## config.mk

```make
export PLATFORM = asap7
export DESIGN_NAME = jtag_bsr_ctrl
export DESIGN_NICKNAME = d
export VERILOG_FILES = /design/src/rtl/jtag_bsr_ctrl.sv
export SDC_FILE = /design/constraint.sdc
export NUM_CORES = 1
export LEC_CHECK = 0
export BUFFER_PORTS_ARGS = -buffer_cell BUFx3_ASAP7_75t_R
export CAP_MARGIN = 10
export CORE_ASPECT_RATIO = 0.75
export CORE_MARGIN = 1.2
export CORE_UTILIZATION = 55
export CORNER = WC
export CTS_CLUSTER_SIZE = 14
export DETAILED_ROUTE_END_ITERATION = 7
export PLACE_DENSITY = 0.8
export REMOVE_ABC_BUFFERS = 1
export SLEW_MARGIN = 20
export SYNTH_ARGS = -nofsm -noshare
export SYNTH_HDL_FRONTEND = slang
export SYNTH_SLANG_ARGS = --single-unit
```

## constraint.sdc

```tcl
# times in ps, capacitances in fF
create_clock -name tck_i -period 680 [get_ports tck_i]
set_input_delay 136 -clock tck_i [delete_from_list [all_inputs] [get_ports tck_i]]
set_output_delay 136 -clock tck_i [all_outputs]
set_load 3 [all_outputs]
```

## src/rtl/jtag_bsr_ctrl.sv

```systemverilog
// jtag_bsr_ctrl: parametrised boundary-scan data register (TCK domain).
// Chain LSB-first: [IN | OUT | OE | COMMIT]; one update latch pair shared by
// SAMPLE/PRELOAD and EXTEST; CLAMP/HIGHZ pad overrides; functional/test pad mux.
// Optional macro JTAG_BSR_LENCHK_EN: adds a shift counter so updates are only
// accepted after exactly BSR_LEN shifts, with a sticky len_err_o otherwise.
module jtag_bsr_ctrl #(
   parameter int unsigned N_GPIO = 14,
   parameter int unsigned N_DIN  = 14
) (
   input  logic                      tck_i,
   input  logic                      test_logic_reset_i,
   input  logic                      capture_dr_i,
   input  logic                      shift_dr_i,
   input  logic                      update_dr_i,
   input  logic                      extest_select_i,
   input  logic                      sample_preload_select_i,
   input  logic                      clamp_select_i,
   input  logic                      highz_select_i,
   input  logic                      tdi_i,
   output logic                      tdo_o,
   input  logic [N_GPIO+N_DIN-1:0]   bsr_i,
   input  logic [N_GPIO-1:0]         func_o_i,
   input  logic [N_GPIO-1:0]         func_oe_i,
   output logic [N_GPIO-1:0]         bsr_o,
   output logic [N_GPIO-1:0]         bsr_oe,
   output logic                      override_o,
   output logic                      len_err_o
);

   localparam int unsigned IN_LEN     = N_GPIO + N_DIN;
   localparam int unsigned OUT_LEN    = N_GPIO;
   localparam int unsigned OE_LEN     = N_GPIO;
   localparam int unsigned BSR_LEN    = IN_LEN + OUT_LEN + OE_LEN + 1;
   localparam int unsigned OUT_LSB    = IN_LEN;
   localparam int unsigned OE_LSB     = IN_LEN + OUT_LEN;
   localparam int unsigned COMMIT_BIT = BSR_LEN - 1;

   logic [BSR_LEN-1:0] shift_q;
   logic [OUT_LEN-1:0] upd_out_q;
   logic [OE_LEN-1:0]  upd_oe_q;
   logic               dr_active_c;
   logic               do_capture_c;
   logic               do_shift_c;
   logic               do_update_c;
   logic               commit_c;
   logic               len_ok_c;

   // Strobe qualification with capture > shift > update priority
   always_comb begin
      dr_active_c  = extest_select_i | sample_preload_select_i;
      do_capture_c = dr_active_c & capture_dr_i;
      do_shift_c   = dr_active_c & shift_dr_i & ~capture_dr_i;
      do_update_c  = dr_active_c & update_dr_i & ~capture_dr_i & ~shift_dr_i;
      commit_c     = shift_q[COMMIT_BIT];
   end

   // Capture/shift stage; COMMIT captures as 0 so a stale commit never re-applies
   always_ff @(posedge tck_i or posedge test_logic_reset_i) begin
      if (test_logic_reset_i) begin
         shift_q <= '0;
      end else if (do_capture_c) begin
         shift_q <= {1'b0, upd_oe_q, upd_out_q, bsr_i};
      end else if (do_shift_c) begin
         shift_q <= {tdi_i, shift_q[BSR_LEN-1:1]};
      end
   end

`ifdef JTAG_BSR_LENCHK_EN
   localparam int unsigned CNT_W = $clog2(BSR_LEN + 2);

   logic [CNT_W-1:0] cnt_q;
   logic             len_err_q;

   assign len_ok_c  = (cnt_q == CNT_W'(BSR_LEN));
   assign len_err_o = len_err_q;

   // Shift counter saturating at BSR_LEN+1 so over-length scans stay detectable
   always_ff @(posedge tck_i or posedge test_logic_reset_i) begin
      if (test_logic_reset_i) begin
         cnt_q <= '0;
      end else if (do_capture_c) begin
         cnt_q <= '0;
      end else if (do_shift_c && (cnt_q != CNT_W'(BSR_LEN + 1))) begin
         cnt_q <= cnt_q + CNT_W'(1);
      end
   end

   // Sticky length error: set by a committed update of the wrong length, cleared on capture
   always_ff @(posedge tck_i or posedge test_logic_reset_i) begin
      if (test_logic_reset_i) begin
         len_err_q <= 1'b0;
      end else if (do_capture_c) begin
         len_err_q <= 1'b0;
      end else if (do_update_c && commit_c && !len_ok_c) begin
         len_err_q <= 1'b1;
      end
   end
`else
   assign len_ok_c  = 1'b1;
   assign len_err_o = 1'b0;
`endif

   // Update stage; latches survive instruction changes so PRELOAD feeds EXTEST
   always_ff @(posedge tck_i or posedge test_logic_reset_i) begin
      if (test_logic_reset_i) begin
         upd_out_q <= '0;
         upd_oe_q  <= '0;
      end else if (do_update_c && commit_c && len_ok_c) begin
         upd_out_q <= shift_q[OUT_LSB +: OUT_LEN];
         upd_oe_q  <= shift_q[OE_LSB  +: OE_LEN];
      end
   end

   // Pad mux and serial out: HIGHZ over EXTEST/CLAMP over functional
   always_comb begin
      bsr_o      = func_o_i;
      bsr_oe     = func_oe_i;
      override_o = extest_select_i | clamp_select_i | highz_select_i;
      tdo_o      = dr_active_c ? shift_q[0] : 1'b0;
      if (highz_select_i) begin
         bsr_o  = '0;
         bsr_oe = '0;
      end else if (extest_select_i || clamp_select_i) begin
         bsr_o  = upd_out_q;
         bsr_oe = upd_oe_q;
      end
   end

endmodule

```

==> impl_metrics.toml, run 1 <==
[cts]
clock_path_buffers = 2
cts_root_buffer = "BUFx4"
cts_htree_levels = 3
cts.sinks = 85
clock_latency_ps = 93
clk_pin_slew_ps = 37
cts_tree = "built"
cts_hold_buf = 0
cts_made_buffers = 9
cts_setup_buffers = 0
post_cts_resized = 0

[synth]
synth_compound_area_frac = 0.318
ys_types = 22
synth-simple-area-share = 0.0949
ys_seq_elements = 85
netlist_area_um2 = 68.5
synth_comb_area_leader = "compound AO/OA/AOI/OAI gates"
yosys_warnings = 1
synth_cells = 434
async_reset_ff_frac = 1.00
syn_area_per_cell_um2 = 0.158
synth_xor_area_frac = 0
yosys.area_share.adder = 0
ys.flop_type = "DFFASRHQNx1"
ys_seq_area_frac = 0.470

[final_layout]
syn2layout_area_growth_pct = 16.7
nFillCells = 605
drive_gt1_frac = 0.285
final_cell_mix = "BUFx3 (97), DFFASRHQNx1 (85), TIEHIx1 (85)"
antenna_cells = 0
seqCellArea_um2 = 32.2
final_nets = 629
final_common_cell = "BUFx3"
multi_input_area_um2 = 28.3

[power_and_ir_drop]
switchingPower_mw = 0.110
power_density_nw_per_um2 = 4180
power_mw = 0.334
peakVddDrop_mv = 1.38
seq_power_share = 0.503
combPwrFrac = 0.276
p_int_mw = 0.223
clkPwrFrac = 0.221
netSwitchingFraction = 0.330
power_leakage_nw = 686

[worst_setup_path]
endpoint_kind = "output pin"
cp_common_cell = "BUFx3"
cp_top_family = "buffers and inverters"
crit_type = "primary input to output pin"
path_cells = "BUFx3 > OR2x2 > BUFx3 > NAND2x1 > OA211x2 > BUFx3"
path_buf_inv = 3
critical_path.max_fanout = 17
critPathArrivalTime_ps = 431
startpoint_type = "primary input"
slowest_delay_ps = 73
required_ps = 544
rrSetupSlack_ps = 287
cp_slowest_cell = "OR2x2"

[global_route]
overflow = 0
grt_pass1_wl_mm = 2.24
grt_max_degree = 68
grt_use_total = 0.0920
grt_pass1_vias = 4584

[sta]
slew_headroom = 0.251
fin_ws_ps = 113
hold_viol_final = 0
clock-skew-final_ps = 6.17
worst_slew_pin_slew_ps = 240
finalCritPeriodShare = 0.834
fmax_ghz = 1.76
setup_viol = 0
rsz0062_at_grt = "false"
period_needed_ps = 567
drv_slew = 0

[die]
fp.dieH_um = 12.1
rows = 35
io_pins = 97
die_area_um2 = 184
dieWidth_um = 15.3
initial_utilization = 0.567
core_um2 = 121

[routing]
drc_errors = 0
routed-wl-m4_um = 159
wl_m2_um = 464
dr.pass1.iters = 4
m3WireLength_um = 707
num_vias = 5142
wl_mm = 1.41
avgRoutedWirePerCell_um = 2.20
drt_iter0_markers = 159
via_per_inst = 8.06
ant_nets = 0

[flow_run]
cap_violations = 0

[placement]
gp_congestion = 0.554
place_ws_ps = 114
detailed_place_hpwl_um = 947
portBuffers = 95

[worst_hold_path]
hp-class = "primary input to async pin"

[run_status]
status = "finished, final reports clean"
-- layer usage --
| metal | vias to the layer above | share of wire | global-route usage |
|---|---|---|---|
| M2 | 2867 | 0.33 | 0.207 |
| M6 | 0 | 0 | 0 |
| M4 | 77 | 0.11 | 0.0282 |
| M7 | - | 0 | 0 |
| M1 | 1767 | - | - |
| M5 | 0 | 0.053 | 0.0358 |
| M3 | 431 | 0.50 | 0.182 |
-- final cells by class --
type	count	share of cell area
repair buffers	111	0.129
well taps	70	0.0255
multi-input cells	237	0.354
clock buffers	14	0.0210
inverters	33	0.0188
flip-flops and latches	85	0.403
clock inverters	2	0.00182
tie cells	86	0.0470
-- worst register-to-register path, stage by stage (launching register included) --
cell and delay, ps:
DFFASRHQNx1 106, INVx1 88, BUFx2 92, AND5x1 77
AOI21x1 18
-- through the flow --
step / setup TNS [ps] / utilization / hold slack [ps] / instance area, um^2 / cells
6_report: 0 / 0.661 / 44.4 / 80.0 / 638
5_1_grt: 0 / 0.661 / 37.9 / 80.0 / 638
4_1_cts: 0 / 0.656 / 81.1 / 79.3 / 636
3_5_place_dp: 0 / 0.641 / 81.6 / 77.5 / 620
3_3_place_gp: 0 / 0.637 / 80.2 / 77.0 / 616
2_1_floorplan: -55.3 / - / 78.3 / 65.7 / 441
-- worst paths after layout --
check                                   startpoint                       end  depth (start not counted)
min                             test_logic_reset_i   shift_q[21]$_DFFE_PP0P_                          2
min reg2reg                shift_q[23]$_DFFE_PP0P_   shift_q[23]$_DFFE_PP0P_                          1
max in group asynchronous       test_logic_reset_i   shift_q[17]$_DFFE_PP0P_                          5
max                                extest_select_i                  bsr_o[4]                          6
max reg2reg                shift_q[56]$_DFFE_PP0P_  upd_out_q[0]$_DFFE_PP0P_                          4
min in group tck_i         shift_q[23]$_DFFE_PP0P_   shift_q[23]$_DFFE_PP0P_                          1
-- state kept, by name (all words and copies together), names as in the netlist --
name	cells
upd_out_q	14
upd_oe_q	14
shift_q	57
-- synth_stat cells, types with 2 or more instances --
cell type	n	share of area
DFFASRHQNx1	85	0.47
BUFx2	61	0.065
OAI21x1	57	0.097
AO221x1	56	0.12
INVx1	33	0.021
AND5x1	28	0.048
AOI21x1	28	0.048
NAND2x1	28	0.036
OA211x2	28	0.048
BUFx3	9	0.011
BUFx6f	5	0.011
NOR2x1	3	0.0038
BUFx12f	2	0.0077
OA21x2	2	0.0030
OR2x2	2	0.0026
-- cell families after synthesis --
kind of cell | after synthesis
other | 2
buffers and inverters | 110
AO/OA/AOI/OAI | 173
AND/OR/NAND/NOR | 64
flip-flops | 85
-- power groups by stage --
stage	Combinational, mW	Clock [mW]	Sequential, mW
floorplan	0.0666	0	0.167
global placement	0.0886	0	0.170
detailed placement	0.0911	0	0.171
CTS	0.0913	0.0744	0.168
global route	0.0967	0.0782	0.170
finish	0.0922	0.0740	0.168
Power figures use the tool's default switching activity.
==> inputs of run 2 (changes only) <==
--- a/config.mk
+++ b/config.mk
@@ -9,11 +9,11 @@
 export CAP_MARGIN = 10
 export CORE_ASPECT_RATIO = 0.75
 export CORE_MARGIN = 1.2
-export CORE_UTILIZATION = 55
+export CORE_UTILIZATION = 51
 export CORNER = WC
 export CTS_CLUSTER_SIZE = 14
 export DETAILED_ROUTE_END_ITERATION = 7
-export PLACE_DENSITY = 0.8
+export PLACE_DENSITY = 0.78
 export REMOVE_ABC_BUFFERS = 1
 export SLEW_MARGIN = 20
 export SYNTH_ARGS = -nofsm -noshare
==> constraint.sdc (replaced) <==
# times in ps, capacitances in fF
create_clock -name tck_i -period 490 [get_ports tck_i]
set_input_delay 98 -clock tck_i [delete_from_list [all_inputs] [get_ports tck_i]]
set_output_delay 98 -clock tck_i [all_outputs]
set_load 3 [all_outputs]
==> run 2 against run 1 <==
Against the previous run: hold slack got worse by 8.9 ps; critical path depth stayed put; clock power up 27%; non-clock buffer count up 2; worst setup slack got worse by 73 ps; via count decreased by 1.1%; highest routed layer unchanged.
==> impl_metrics.toml, run 2 (synthesized netlist as in run 1, its figures left out) <==
[global_route]
grt_pass1_vias = 4628
grt_use_total = 0.0861
grt_pass1_wl_mm = 2.20
overflow = 0
grt_max_degree = 46

[cts]
post_cts_resized = 0
cts_setup_buffers = 0
cts_tree = "built"
cts_root_buffer = "BUFx4"
cts.sinks = 85
clock_latency_ps = 93
cts_hold_buf = 0
clk_pin_slew_ps = 39
cts_made_buffers = 9
cts_htree_levels = 3
clock_path_buffers = 2

[sta]
fin_ws_ps = 40.0
finalCritPeriodShare = 0.918
drv_slew = 0
setup_tns_ps = 0
rsz0062_at_grt = "false"
worst_slew_pin_slew_ps = 165
hold_viol_final = 0
slew_headroom = 0.484
clock-skew-final_ps = 6.13
period_needed_ps = 450
fmax_ghz = 2.22
setup_viol = 0

[final_layout]
reg.largest.list = "shift_q x57, upd_oe_q x14, upd_out_q x14"
regMostFlops = "shift_q"
final_common_cell = "BUFx3"
fin_util = 0.613
final_nets = 631
drive_gt1_frac = 0.283
antenna_cells = 0
final_cell_mix = "BUFx3 (97), DFFASRHQNx1 (85), TIEHIx1 (85)"
largest_reg_flops = 57
nFillCells = 667
syn2layout_area_growth_pct = 15.9

[placement]
detailed_place_hpwl_um = 928
gp_congestion = 0.532
place_ws_ps = 43.2
portBuffers = 95

[power_and_ir_drop]
power_leakage_nw = 672
power_density_nw_per_um2 = 5700
peakVddDrop_mv = 1.77

[worst_setup_path]
required_ps = 392
critical_path.max_fanout = 42
crit_type = "primary input to output pin"
critPathArrivalTime_ps = 352
endpoint_kind = "output pin"
startpoint_type = "primary input"

[routing]
wl_mm = 1.38
ant_nets = 0
drc_errors = 0
drt_iter0_markers = 205
num_vias = 5085
avgRoutedWirePerCell_um = 2.15
dr.pass1.iters = 4
via_per_inst = 7.95

[die]
initial_utilization = 0.529
rows = 36
io_pins = 97
core_um2 = 130
dieWidth_um = 15.8
die_area_um2 = 196
fp.dieH_um = 12.4

[flow_run]
cap_violations = 0

[run_status]
status = "finished, final reports clean"

[worst_hold_path]
hp-class = "primary input to async pin"
-- run 2: where the power goes --
part / switching, mW / total [mW] / internal [mW] / leakage [nW]
clock network: 0.0524 / 0.0939 / 0.0414 / 26.9
registers: 0.0374 / 0.233 / 0.196 / 219
logic: 0.0622 / 0.126 / 0.0634 / 426
-- run 2: final cells by class --
class / instances / area, um^2 / area share
sequential: 85 / 32.2 / 0.406
multi-input combinational: 237 / 28.3 / 0.356
timing repair buffer: 113 / 10.0 / 0.126
tie: 86 / 3.76 / 0.0473
tap: 72 / 2.10 / 0.0264
inverter: 33 / 1.49 / 0.0187
clock buffer: 11 / 1.33 / 0.0167
clock inverter: 3 / 0.233 / 0.00294
-- run 2: stage by stage --
step	hold slack (ps)	instance area, um^2	cells	power, mW
detailed placement	81.4	77.9	626	0.363
global placement	80.6	77.6	624	0.360
global route	34.3	79.4	640	0.468
floorplan	78.3	65.7	441	0.324
finish	35.6	79.4	640	0.453
CTS	35.4	79.4	640	0.454
-- run 2: layer usage --
metal,wire length (um),part of all wire,global-route usage
M7,0,0,0
M6,0,0,0
M5,84,0.061,0.0323
M4,192,0.14,0.0281
M3,642,0.47,0.167
M2,459,0.33,0.198
-- run 2: final timing paths --
kind                                               from                        to  slack [ps]  cells after the start
worst max-delay path                    extest_select_i                 bsr_oe[0]          40                      6
max in group asynchronous            test_logic_reset_i   upd_oe_q[4]$_DFFE_PP0P_         319                      3
worst max register to register  shift_q[56]$_DFFE_PP0P_  upd_out_q[7]$_DFFE_PP0P_         146                      4
worst min-delay path                 test_logic_reset_i   shift_q[12]$_DFFE_PP0P_          36                      2
worst min register to register  shift_q[26]$_DFFE_PP0P_   shift_q[26]$_DFFE_PP0P_          80                      1
min in group tck_i                                tdi_i   shift_q[56]$_DFFE_PP0P_          52                      3
-- run 2: critical path, stage by stage --
cell and delay, ps:
BUFx3 31, OR2x2 40, BUFx6f 56, NAND2x1 22, OA211x2 57, BUFx3 34
==> inputs of run 3 (changes only) <==
--- a/config.mk
+++ b/config.mk
@@ -5,15 +5,16 @@
 export SDC_FILE = /design/constraint.sdc
 export NUM_CORES = 1
 export LEC_CHECK = 0
-export BUFFER_PORTS_ARGS = -buffer_cell BUFx3_ASAP7_75t_R
 export CAP_MARGIN = 10
 export CORE_ASPECT_RATIO = 0.75
 export CORE_MARGIN = 1.2
-export CORE_UTILIZATION = 51
+export CORE_UTILIZATION = 55
 export CORNER = WC
+export CTS_CLUSTER_DIAMETER = 10
 export CTS_CLUSTER_SIZE = 14
 export DETAILED_ROUTE_END_ITERATION = 7
-export PLACE_DENSITY = 0.78
+export DONT_BUFFER_PORTS = 1
+export PLACE_DENSITY = 0.76
 export REMOVE_ABC_BUFFERS = 1
 export SLEW_MARGIN = 20
 export SYNTH_ARGS = -nofsm -noshare
==> run 3 against run 2 <==
Against the previous run: via count down 9.3%; worst setup slack improved by 55 ps; routed wire length is 3.3% lower; non-clock buffer count down 101; clock-buffer cell count increased by 1; power shrank 8.1%; largest power group unchanged; highest routed layer unchanged.
==> impl_metrics.toml, run 3 (synthesized netlist as in run 1, its figures left out) <==
[global_route]
grt_pass1_wl_mm = 2.13
grt_use_total = 0.0888
grt_max_degree = 59
overflow = 0
grt_pass1_vias = 4224

[worst_hold_path]
hp-class = "primary input to async pin"

[worst_setup_path]
required_ps = 392
endpoint_kind = "output pin"
startpoint_type = "register"
crit_type = "register to output pin"
ff2ff_path_depth = 4
critical_path.max_fanout = 3
critPathArrivalTime_ps = 297
path_cells = "NAND2x1 > OA211x2"
slowest_delay_ps = 115
cp_slowest_cell = "DFFASRHQNx1"

[final_layout]
syn2layout_area_growth_pct = 2.60
final_nets = 530
final_cell_mix = "DFFASRHQNx1 (85), TIEHIx1 (85), OAI21x1 (57)"
largest_reg_flops = 57
fin_util = 0.581
finalNonFillerCells = 537
regMostFlops = "shift_q"
drive_gt1_frac = 0.131
antenna_cells = 0
reg.largest.list = "shift_q x57, upd_oe_q x14, upd_out_q x14"

[sta]
drv_slew = 0
holdWs_ps = 16.8
slew_headroom = 0.313
finalCritPeriodShare = 0.806
hold_viol_final = 0
clock-skew-final_ps = 6.05
fmax_ghz = 2.53
setup_tns_ps = 0
setup_viol = 0
worst_slew_pin_slew_ps = 220
period_needed_ps = 395
rsz0062_at_grt = "false"

[die]
fp.dieH_um = 12.1
rows = 35
die_area_um2 = 184
initial_utilization = 0.567
io_pins = 97
dieWidth_um = 15.3
core_um2 = 121

[power_and_ir_drop]
power_density_nw_per_um2 = 5930
power_leakage_nw = 515
peakVddDrop_mv = 1.74

[cts]
post_cts_resized = 0
cts.sinks = 85
cts_htree_levels = 3
cts_setup_buffers = 0
cts_hold_buf = 0
cts_tree = "built"
clock_path_buffers = 2
cts_root_buffer = "BUFx4"
cts_made_buffers = 9
clk_pin_slew_ps = 35
clock_latency_ps = 92

[routing]
routed-wl-m4_um = 176
dr.pass1.iters = 4
drt_iter0_markers = 140
via_per_inst = 8.59
drc_errors = 0
num_vias = 4612
ant_nets = 0
wl_mm = 1.33
m3WireLength_um = 637
wl_m2_um = 429
avgRoutedWirePerCell_um = 2.48

[flow_run]
cap_violations = 0

[placement]
gp_congestion = 0.547
placed_cells = 523
portBuffers = 0
detailed_place_hpwl_um = 859

[run_status]
status = "finished, final reports clean"
-- run 3: worst max-delay path: cells and delay by family, from the launching register on --
family | cells | cell delay [ps]
AOI/OAI and AO/OA | 1 | 55
DFF | 1 | 115
and+or+nand+nor | 1 | 35
-- run 3: where the power goes --
part,total (mW),leakage (nW),switching [mW],internal [mW]
clock,0.0812,19.8,0.0493,0.0319
combinational,0.102,276,0.0565,0.0454
sequential,0.233,219,0.0372,0.196
total,0.417,515,0.143,0.273
-- run 3: area by class of cell --
cell class / count / area (um^2)
clock inverters: 2 / 0.146
multi-input cells: 237 / 28.3
clock buffers: 12 / 1.14
flip-flops and latches: 85 / 32.2
tie cells: 86 / 3.76
fillers: 618 / 50.6
well taps: 70 / 2.04
repair buffers: 12 / 1.21
inverters: 33 / 1.50
-- run 3: final timing paths --
check,endpoint,slack (ps),startpoint
setup / recovery,bsr_oe[13],95,upd_oe_q[13]$_DFFE_PP0P_
hold / removal,shift_q[27]$_DFFE_PP0P_,17,test_logic_reset_i
setup reg to reg,upd_oe_q[13]$_DFFE_PP0P_,152,shift_q[56]$_DFFE_PP0P_
hold reg to reg,shift_q[10]$_DFFE_PP0P_,81,shift_q[10]$_DFFE_PP0P_
max in group asynchronous,upd_out_q[9]$_DFFE_PP0P_,322,test_logic_reset_i
min in group tck_i,shift_q[6]$_DFFE_PP0P_,27,capture_dr_i
-- run 3: per-layer routing --
layer | track usage | part of all wire | up-vias
M4 | 0.0330 | 0.13 | 81
M6 | 0 | 0 | 0
M5 | 0.0433 | 0.068 | 0
M3 | 0.166 | 0.48 | 411
M2 | 0.198 | 0.32 | 2553
M7 | 0 | 0 | -
M1 | - | - | 1567
-- run 3: metrics by stage --
step | cell area (um^2) | worst slack, ps | power (mW)
2_1_floorplan | 65.7 | -207 | 0.324
3_3_place_gp | 68.7 | 91.6 | 0.336
3_5_place_dp | 69.0 | 82.5 | 0.339
4_1_cts | 70.3 | 83.5 | 0.418
5_1_grt | 70.3 | 81.2 | 0.432
6_report | 70.3 | 95.1 | 0.417
